### src/rtl/sm83_irq_ctrl.sv
// Interrupt controller for the sm83 core: IF/IE bus registers, source edge latch, irq/wake drive.
// Latency: register reads return one cycle after rd; irq/wake follow IF/IE state combinationally.
// Backpressure: none; the bus strobes are always accepted and source edges are never dropped.
module sm83_irq_ctrl #(
    parameter int          NUM_SRC = 5,
    parameter logic [15:0] ADR_IF  = 16'hFF0F,
    parameter logic [15:0] ADR_IE  = 16'hFFFF
) (
    input  logic               clk,
    input  logic               reset,
    input  logic [15:0]        adr,
    input  logic [7:0]         din,
    output logic [7:0]         dout,
    output logic               dout_oe,
    input  logic               rd,
    input  logic               wr,
    input  logic [NUM_SRC-1:0] src,
    input  logic [7:0]         iack,
    output logic [7:0]         irq,
    output logic               wake
);

    // Architectural and bus-side state
    logic [NUM_SRC-1:0] r_if;
    logic [7:0]         r_ie;
    logic [NUM_SRC-1:0] r_src_prev;
    logic               r_wr_prev;
    logic [7:0]         r_dout;
    logic               r_dout_oe;

    // Decoded per-cycle events
    logic [NUM_SRC-1:0] w_edge;
    logic               w_wr_commit;
    logic               w_wr_if;
    logic               w_wr_ie;
    logic               w_rd_if;
    logic               w_rd_ie;
    logic [NUM_SRC-1:0] w_if_next;
    logic [7:0]         w_if_rd;
    logic [7:0]         w_irq;
    logic               w_iack_unused;

    // Only the low NUM_SRC acknowledge lines map onto stored IF bits
    assign w_iack_unused = ^iack;

    // Rising edges on request lines; a held-high line never re-triggers
    assign w_edge      = src & ~r_src_prev;

    // A write commits once, on the first cycle of the wr strobe
    assign w_wr_commit = wr & ~r_wr_prev;
    assign w_wr_if     = w_wr_commit && (adr == ADR_IF);
    assign w_wr_ie     = w_wr_commit && (adr == ADR_IE);
    assign w_rd_if     = rd && (adr == ADR_IF);
    assign w_rd_ie     = rd && (adr == ADR_IE);

    // Edge set dominates CPU write, which dominates acknowledge clear
    assign w_if_next   = (w_wr_if ? din[NUM_SRC-1:0] : (r_if & ~iack[NUM_SRC-1:0])) | w_edge;

    // IF read view pads absent bits with ones; irq is the enabled subset of IF
    always_comb begin
        w_if_rd                = 8'hFF;
        w_if_rd[NUM_SRC-1:0]   = r_if;
        w_irq                  = 8'h00;
        w_irq[NUM_SRC-1:0]     = r_if & r_ie[NUM_SRC-1:0];
    end

    // All state updates: reset has priority; read data captures pre-update values
    always_ff @(posedge clk) begin
        if (reset) begin
            r_if       <= '0;
            r_ie       <= 8'h00;
            r_src_prev <= src;
            r_wr_prev  <= 1'b0;
            r_dout     <= 8'h00;
            r_dout_oe  <= 1'b0;
        end else begin
            r_if       <= w_if_next;
            r_src_prev <= src;
            r_wr_prev  <= wr;
            if (w_wr_ie) begin
                r_ie <= din;
            end
            if (w_rd_if) begin
                r_dout    <= w_if_rd;
                r_dout_oe <= 1'b1;
            end else if (w_rd_ie) begin
                r_dout    <= r_ie;
                r_dout_oe <= 1'b1;
            end else begin
                r_dout    <= 8'h00;
                r_dout_oe <= 1'b0;
            end
        end
    end

    assign dout    = r_dout;
    assign dout_oe = r_dout_oe;
    assign irq     = w_irq;
    assign wake    = |w_irq;

endmodule
### config.mk
export PLATFORM = asap7
export DESIGN_NAME = sm83_irq_ctrl
export DESIGN_NICKNAME = d
export VERILOG_FILES = /design/src/rtl/sm83_irq_ctrl.sv
export SDC_FILE = /design/constraint.sdc
export NUM_CORES = 1
export LEC_CHECK = 0
export BUFFER_PORTS_ARGS = -buffer_cell BUFx3_ASAP7_75t_R
export CORE_ASPECT_RATIO = 0.7
export CORE_MARGIN = 1.5
export CORE_UTILIZATION = 45
export CORNER = BC
export CTS_BUF_LIST = BUFx4_ASAP7_75t_R BUFx8_ASAP7_75t_R
export CTS_CLUSTER_DIAMETER = 25
export DETAILED_ROUTE_END_ITERATION = 8
export PLACE_DENSITY = 0.76
export SYNTH_ARGS = -nofsm -noshare
export SYNTH_HDL_FRONTEND = slang
export SYNTH_SLANG_ARGS = --single-unit
### constraint.sdc
# times in ps, capacitances in fF
create_clock -name clk -period 394 [get_ports clk]
set_input_delay 59.1 -clock clk [delete_from_list [all_inputs] [get_ports clk]]
set_output_delay 59.1 -clock clk [all_outputs]
set_load 5 [all_outputs]
Yosys cells after proc, flatten, opt, wreduce, memory -nomap -nowiden
Index checks and enable logic that the tools add are counted.
{"block": "totals", "output_inout_bits": 18, "ff_bits": 28, "inputBits": 41}
{"block": "op_classes", "eq_ne": 2, "n_mux": 5, "n_reduce_logical": 5, "bitwise_logic": 8}
{"operator": "16-bit == test, second input constant", "count": 2}
{"operator": "8-bit two-way mux", "count": 2}
{"operator": "5-bit bitwise AND", "count": 3}
{"operator": "5-bit NOT", "count": 2}
{"operator": "5-bit two-way mux", "count": 1}
{"operator": "5-bit OR", "count": 1}
{"operator": "5-bit OR reduction", "count": 1}
{"operator": "1-bit logical AND", "count": 4}
{"operator": "1-bit two-way mux", "count": 2}
{"operator": "1-bit bitwise AND", "count": 1}
{"operator": "1-bit NOT", "count": 1}

Longest topological paths before layout
Gate-level depths: netlist of the first run.
{"block": "depth", "depth_word": 5, "ltp_mapped": 5, "depth_no_buf": 4}

Least setup slack after synthesis of the first run
No wires, ideal clock.
{"block": "synth_path", "kind": "flip-flop to output port", "start": "register r_if[4]", "end": "output wake", "path_stages_with_launch": 4, "required_ps": 334.9, "slack_ps": 214.3, "arrival_ps": 120.6, "cell_sequence": "DFFHQNx1 NOR2x1 OR4x1 OR2x2"}
{"block": "synth_between", "elab_chain_len": 2}
{"element": "from (decl)", "line": "24", "rtl": "logic [NUM_SRC-1:0] r_if;"}
{"element": "from (signal assigned)", "line": "77", "rtl": "r_if <= w_if_next;"}
{"element": "5-bit bitwise AND", "line": "64", "rtl": "w_irq[NUM_SRC-1:0] = r_if & r_ie[NUM_SRC-1:0];"}
{"element": "named net irq[4]", "line": "19", "rtl": "output logic [7:0] irq,"}
{"element": "5-bit OR reduction", "line": "99", "rtl": "assign wake = |w_irq;"}
{"element": "to (decl)", "line": "20", "rtl": "output logic wake"}
The timed path passes the listed nets, and every way through them passes these cells.

Worst setup path in the final report of the first run
{"block": "layout_path", "start": "register r_if[4]", "end": "output wake"}
{"block": "layout_between", "elab_chain_len": 2}
{"element": "5-bit bitwise AND", "line": "64"}
{"element": "5-bit OR reduction", "line": "99"}
Every way passes these cells.

==> results by stage, run 1 <==
Run status:
- The flow ran to the end, and the final reports show no timing, DRC or antenna violations.

Timing:
- The highest clock rate is 4460 MHz.
- The final-report max-slew violation count came to 0.
- The final worst-path cycle share is 0.569.
- Across the routed clock network, the largest skew measured is 1.92 ps.
- The minimum clock period after layout is 224 ps.
- The count of final setup violators is 0.
- The transition time of the tightest slew-check pin is 70.0 ps.
- The number of hold violations in the final report is 0.
- The tightest hold margin is 15.7 ps.
- Setup repair after global routing left no endpoint under its margin.
- The final-layout setup total negative slack is 0 ps.
- The relative slew slack is 0.781.

Route:
- Dividing the detail-routed wire length by the instance count gives 1.79 um.
- Detailed routing inserted a total of 1352 vias.
- In the routed layout, each cell is associated on average with a via count of 6.04.
- The final antenna-violating net count is 0.
- The number of remaining DRC errors is 0.
- The routed wire length is approximately 400 um.
- The first detailed-routing pass took 2 iterations.
- The number of design-rule violations left by the first detailed-router iteration is 7.

Power:
- Power spread over the standard cell area amounts to 7690 mW/mm^2.
- The worst vdd rail ir drop is about 2.4 mV.
- The static leakage is 14.8 nW.

Die:
- In this run the core area contains 19 standard-cell rows.
- The width of the chip is roughly 11 um.
- The die boundary height is 8.30 um.
- The die footprint is 87.7 sq um.
- The boundary pin count is between 50 and 60.
- The initial utilization of the core area, before any placement, comes to 0.469.
- The floorplan step defined a core boundary enclosing 38.5 sq um.

Worst setup path:
- The category of the most critical setup path is reg2out.
- For this design, the slowest cell found on the critical path is DFFHQNx1_ASAP7_75t_R.
- The arrival time reported for the critical path endpoint is 165 ps.
- The count of buffering cells on the critical path with inverters included is 1.
- The data required time of the worst path is 335 ps.
- The cell class contributing the biggest share of worst-path delay is simple AND/OR/NAND/NOR gates.
- The critical-path maximum fanout is 3.
- The critical path endpoint category is a primary output.
- The signal on the critical path passes through NOR2x1, OR4x1, OR2x2, BUFx3.
- The kind of start point of the critical path is a flop.
- The largest single stage delay on the critical path is 49 ps.

Cells and area:
- The area growth from synthesis to layout is 30.9%.
- The area of all placed cells without fillers is 23.6 sq um.
- After the last flow step, the layout net total stands at 229.
- The fraction of final layout cells with drive strength greater than 1 is 0.500.
- The number of antenna diodes in the final layout is 0.
- The top cell types in the final layout, fill and taps aside, are 52 x BUFx3_ASAP7_75t_R, 28 x DFFHQNx1_ASAP7_75t_R, 21 x INVx1_ASAP7_75t_R, 11 x OR2x2_ASAP7_75t_R, 11 x OA21x2_ASAP7_75t_R.
- The final cell count without fillers is 224.
- Leaving out fill and tap cells, the most frequent cell in the layout is BUFx3_ASAP7_75t_R.
- For this run, the share of the core covered by cells in the final layout is 0.614.

CTS:
- The clock reaches the later pin of the worst-skew pair after 40 ps.
- The post-cts resize count is 0.
- The clock buffer count from CTS is 3.
- The TritonCTS clock tree is done.
- In this run the post-CTS setup repair buffer count came out at 0.
- After clock tree synthesis, the clock-pin slew on the worst setup and hold paths is around 20 ps.
- For this design, the CTS-stage hold fixing added 0 buffers.
- In this run the clock root is driven by a BUFx4_ASAP7_75t_R.
- For this design, the sink count on the clock tree is 28.
- The H-tree depth is 1.
- The number of buffers on the longest clock path is 2.

Run:
- The tool flagged a number of max-cap violations equal to 0.

Synthesis:
- The netlist area before placement is 18.1 sq um.
- The number of synthesized register bits is 28.
- For this run, the number of Yosys warnings is 1.
- The number of distinct library cells after synthesis is 23.
- The sequential element share of the synthesized area is 0.452.
- Synthesis produced a netlist whose cell count is 135.
- The mean instance size in the synthesized netlist is roughly 0.13 sq um.

Global route:
- The maximum number of pins on one net before global-route repair is 16.
- The number of global-route vias before repair is 1370.
- The wire length of the first global-routing pass is between 600 and 700 um.
- For this run, the total global-route usage over all layers was measured as 0.0569.
- After global routing the overflow that remains totals 0.

Placement:
- The routability congestion estimate is 0.500.
- The HPWL after detailed placement is 342 um.
- Buffers placed on the I/O ports in this run total 52.
- The cell area after placement is 23.3 sq um.
- After detailed placement, the design holds a cell count of ~220.

Min path:
- The tightest min-delay check is of the in2reg type.
-- registers in the layout, indices dropped and copies added, names as in the netlist --
| name | flops |
|---|---|
| dout | 8 |
| r_ie | 8 |
| r_if | 5 |
| r_src_prev | 5 |
| dout_oe | 1 |
| r_wr_prev | 1 |
-- path summary, 6_finish.rpt --
check / depth (start not counted) / startpoint / to / slack (ps)
worst max-delay path: 4 / r_if[4]$_SDFF_PP0_ / wake / 170
worst min-delay path: 1 / src[4] / r_src_prev[4]$_DFF_P_ / 16
worst max register to register: 4 / r_wr_prev$_SDFF_PP0_ / r_ie[7]$_SDFFE_PP0P_ / 238
worst min register to register: 1 / r_ie[5]$_SDFFE_PP0P_ / dout[5]$_SDFF_PP0_ / 36
-- stage by stage --
stage	power, W	setup WS (ps)
after detailed placement	0.000137	202
after floorplan	0.000125	214
after CTS	0.000182	168
after global routing	0.000185	163
after global placement	0.000137	202
final	0.000182	170
-- report_power, final --
group | internal (W) | switching (W) | total (W) | leakage [nW]
clock | 0.0000186 | 0.0000298 | 0.0000484 | 0.228
sequential | 0.000108 | 0.00000212 | 0.000110 | 4.53
combinational | 0.0000141 | 0.00000921 | 0.0000234 | 10.1
-- cell families after synthesis --
kind of cell / Yosys count / share of synthesized area
buffers and inverters: 27 / 0.0767
AND/OR/NAND/NOR: 47 / 0.263
AO/OA/AOI/OAI: 32 / 0.206
flip-flops: 28 / 0.452
other: 1 / 0.00242
-- cells in the mapped netlist (all sizes together) --
library cell	n	area [sq um]
AO32	5	0.583
NAND2	4	0.350
DFFHQN	28	8.16
BUF	6	0.467
OR3	5	0.452
AOI21	3	0.350
AND3	6	0.525
NAND3	1	0.292
OR2	11	0.962
OR4	2	0.204
AND2	2	0.175
NOR2	10	0.875
NOR3	1	0.160
INV	21	0.919
OA211	8	0.933
TIELO	1	0.0437
OA21	11	1.12
OAI22	5	0.729
AND4	4	0.452
AND5	1	0.292
-- layout make-up --
| class | count | area (sq um) |
|---|---|---|
| Fill cell | 199 | 14.9 |
| Multi-Input combinational cell | 79 | 8.46 |
| Sequential cell | 28 | 8.16 |
| Timing Repair Buffer | 52 | 4.55 |
| Tap cell | 38 | 1.11 |
| Inverter | 21 | 0.919 |
| Clock buffer | 3 | 0.306 |
| Tie cell | 3 | 0.131 |
-- per-layer routing --
| layer | part of all wire | GRT usage | wire (um) |
|---|---|---|---|
| M2 | 0.40 | 0.120 | 158 |
| M3 | 0.41 | 0.0993 | 162 |
| M4 | 0.12 | 0.0267 | 47 |
| M5 | 0.080 | 0.0352 | 32 |
| M6 | 0 | 0 | 0 |
| M7 | 0 | 0 | 0 |
Note: power is estimated with default switching activity, not from simulation.
==> run 2, diff against run 1 <==
--- a/config.mk
+++ b/config.mk
@@ -13,7 +13,7 @@
 export CTS_BUF_LIST = BUFx4_ASAP7_75t_R BUFx8_ASAP7_75t_R
 export CTS_CLUSTER_DIAMETER = 25
 export DETAILED_ROUTE_END_ITERATION = 8
-export PLACE_DENSITY = 0.76
+export PLACE_DENSITY = 0.78
 export SYNTH_ARGS = -nofsm -noshare
 export SYNTH_HDL_FRONTEND = slang
 export SYNTH_SLANG_ARGS = --single-unit
==> constraint.sdc (replaced) <==
# times in ps, capacitances in fF
create_clock -name clk -period 200 [get_ports clk]
set_input_delay 30 -clock clk [delete_from_list [all_inputs] [get_ports clk]]
set_output_delay 30 -clock clk [all_outputs]
set_load 5 [all_outputs]
==> results by stage, run 2 (synthesized netlist as in run 1, its figures left out) <==
Worst setup path:
- STA classifies the critical path endpoint as a primary output.
- For this design, the slowest cell found on the critical path is DFFHQNx1_ASAP7_75t_R.
- The worst register-to-register path has a setup slack of 43 ps.
- For this run, the slowest stage of the critical path takes roughly 49 ps.
- The kind of start point of the critical path is a flop.
- The critical-path maximum fanout is 3.
- The arrival time reported for the critical path endpoint is 164 ps.
- For the worst setup path, the data required time is 170 ps.
- The signal on the critical path passes through NOR2x1, OR4x1, OR2x2, BUFx3.
- The critical path is of the reg2out type.

Power:
- Of the total power, combinational logic draws 0.142.
- Of the total power, the clock network draws 0.281.
- The internal portion of the total power is ~0.00028 W.
- The worst vdd rail ir drop is about 5.2 mV.
- In this run the power spent charging and discharging nets is 0.0000894 W.
- In this run the power density over the cells is 15000 mW/mm^2.
- Summed over all cells, the static leakage comes to ~16 nW.
- Of the total power, the share spent switching nets is 0.239.
- The sequential group share of total power is 0.577.

Timing:
- Setup repair after global routing left no endpoint under its margin.
- The transition time of the tightest slew-check pin is 50.9 ps.
- The final-report max-slew violation count is 0.
- Dividing the final minimum period by the clock period gives 0.970.
- Measured against its own limit, the worst slew margin works out to 0.841.
- After layout, the worst setup slack is 5.96 ps.
- The number of hold violations in the final report is 0.
- Setup violations remaining at the end of the flow were counted as 0.
- The minimum clock period after layout is 194 ps.
- The worst-case clock skew is approximately 2.7 ps.
- Hold timing on the final database bottoms out at a slack of 4.38 ps.
- After routing, the total negative slack on setup checks comes to 0 ps.
- The highest clock rate is a little over 5000 MHz.

Die:
- The area of the placeable core is 38.5 sq um.
- For this configuration, the core starts out at a cell density of 0.469.
- Measured along the x axis, the die boundary spans 10.6 um.
- The boundary pin count is 59.
- The floorplan has 19 rows.
- From bottom edge to top edge, the die measures 8.30 um.
- The die footprint is 87.7 sq um.

Route:
- The via count is 1416.
- For this block, the initial DRC count from the detailed router was 14.
- Summed over all nets, wire length on M3 after detailed routing comes to 163 um.
- The length of routed M4 wiring is around 46 um.
- The first detailed-routing pass ran for 2 iterations.
- After detailed routing, the number of remaining DRC violations is 0.
- The via-per-instance ratio is 5.90.
- In the final routing, the length of wire on M2 measures 163 um.
- Dividing the detail-routed wire length by the instance count gives ~1.7 um.
- The final antenna-violating net count is 0.
- The routed wire length is 403 um.

Cells and area:
- The layout overhead on the synthesized area is 37.8%.
- The library cells used most frequently in the layout, excluding fill and tap cells, are 57 x BUFx3_ASAP7_75t_R, 28 x DFFHQNx1_ASAP7_75t_R, 21 x INVx1_ASAP7_75t_R, 11 x OR2x2_ASAP7_75t_R, 11 x OA21x2_ASAP7_75t_R.
- The number of nets in the layout is 244.
- After routing the design area is 24.9 sq um.
- The most frequent standard cell in the layout excluding fill and tap cells is BUFx3_ASAP7_75t_R.
- The antenna diode instance count is 0.
- At the end of the flow the core is filled with cells to 0.646.
- In the final layout, the share of cells above drive strength 1 is 0.540.

Placement:
- The cell area after placement is between 20 and 25 sq um.
- At the placement stage, the worst setup path has a slack of 37.3 ps.
- Detailed placement finished with a half-perimeter wire length of 338 um.
- The count of input and output buffers is 52.
- The routability congestion estimate is 0.509.

CTS:
- The H-tree depth is 1.
- The clock-pin slew reported for the worst setup and hold paths after clock tree synthesis is roughly 22 ps.
- In this run the deepest clock path goes through 2 buffers.
- After clock tree synthesis, the repair step resized 0 gates.
- The TritonCTS clock tree is done.
- For this design, the sink count on the clock tree is 28.
- The worst-skew pair later-pin latency is 42 ps.
- Buffers inserted during clock tree synthesis total 3.
- The root buffer cell chosen for the clock tree is BUFx4_ASAP7_75t_R.

Run status:
- The flow ran to the end, and the final reports show no timing, DRC or antenna violations.

Global route:
- The global route total overflow is 0.
- The first global-routing pass estimated 654 um of wire.
- The number of global-route vias before repair is 1416.
- The total routing resource utilization after global routing is 0.0578.
- Entering global routing, the biggest net connects 17 pins.

Min path:
- The worst hold path class is in2reg.

Run:
- The tool flagged a number of max-cap violations equal to 0.
==> run 2: worst max-delay path: cells and delay by family (launching register included) <==
kind,cells,cell delay [ps]
buf+inv,1,16
flops,1,49
simple gates,3,57
==> run 2: worst paths after layout <==
kind | cells after the start | startpoint | end
worst max register to register | 4 | r_wr_prev$_SDFF_PP0_ | r_ie[2]$_SDFFE_PP0P_
worst min-delay path | 2 | wr | r_wr_prev$_SDFF_PP0_
worst min register to register | 1 | r_ie[5]$_SDFFE_PP0P_ | dout[5]$_SDFF_PP0_
worst max-delay path | 4 | r_ie[3]$_SDFFE_PP0P_ | wake
==> run 2: cell type report <==
cell class / count / area, sq um
Tap cell: 38 / 1.11
Clock inverter: 1 / 0.0729
Sequential cell: 28 / 8.16
Clock buffer: 3 / 0.306
Fill cell: 205 / 13.6
Multi-Input combinational cell: 79 / 8.46
Timing Repair Buffer: 67 / 5.72
Inverter: 21 / 0.919
Tie cell: 3 / 0.131
==> run 2: what timing repair did <==
action | CTS | global route
hold endpoints to repair | 5 | 0
hold buffers | 10 | 0
setup buffers | 0 | 4
setup endpoints to repair | 0 | 1
==> run 2: routing by layer <==
layer | up-vias | global-route usage | share of wire
M2 | 697 | 0.125 | 0.40
M4 | 28 | 0.0263 | 0.11
M5 | 0 | 0.0298 | 0.074
M1 | 589 | - | -
M6 | 0 | 0 | 0
M7 | - | 0 | 0
M3 | 102 | 0.104 | 0.40
==> run 2: stage by stage <==
step / instances / total power (W)
after floorplan: 137 / 0.000245
final: 240 / 0.000374
after detailed placement: 222 / 0.000271
after global placement: 222 / 0.000270
after global routing: 240 / 0.000382
after CTS: 236 / 0.000373
==> run 2: power groups by stage <==
stage	clock network (W)	registers, W	logic, W
2_1_floorplan	0	0.000224	0.0000213
3_3_place_gp	0	0.000224	0.0000457
3_5_place_dp	0	0.000225	0.0000463
4_1_cts	0.000106	0.000216	0.0000507
5_1_grt	0.000111	0.000216	0.0000550
6_report	0.000105	0.000216	0.0000530
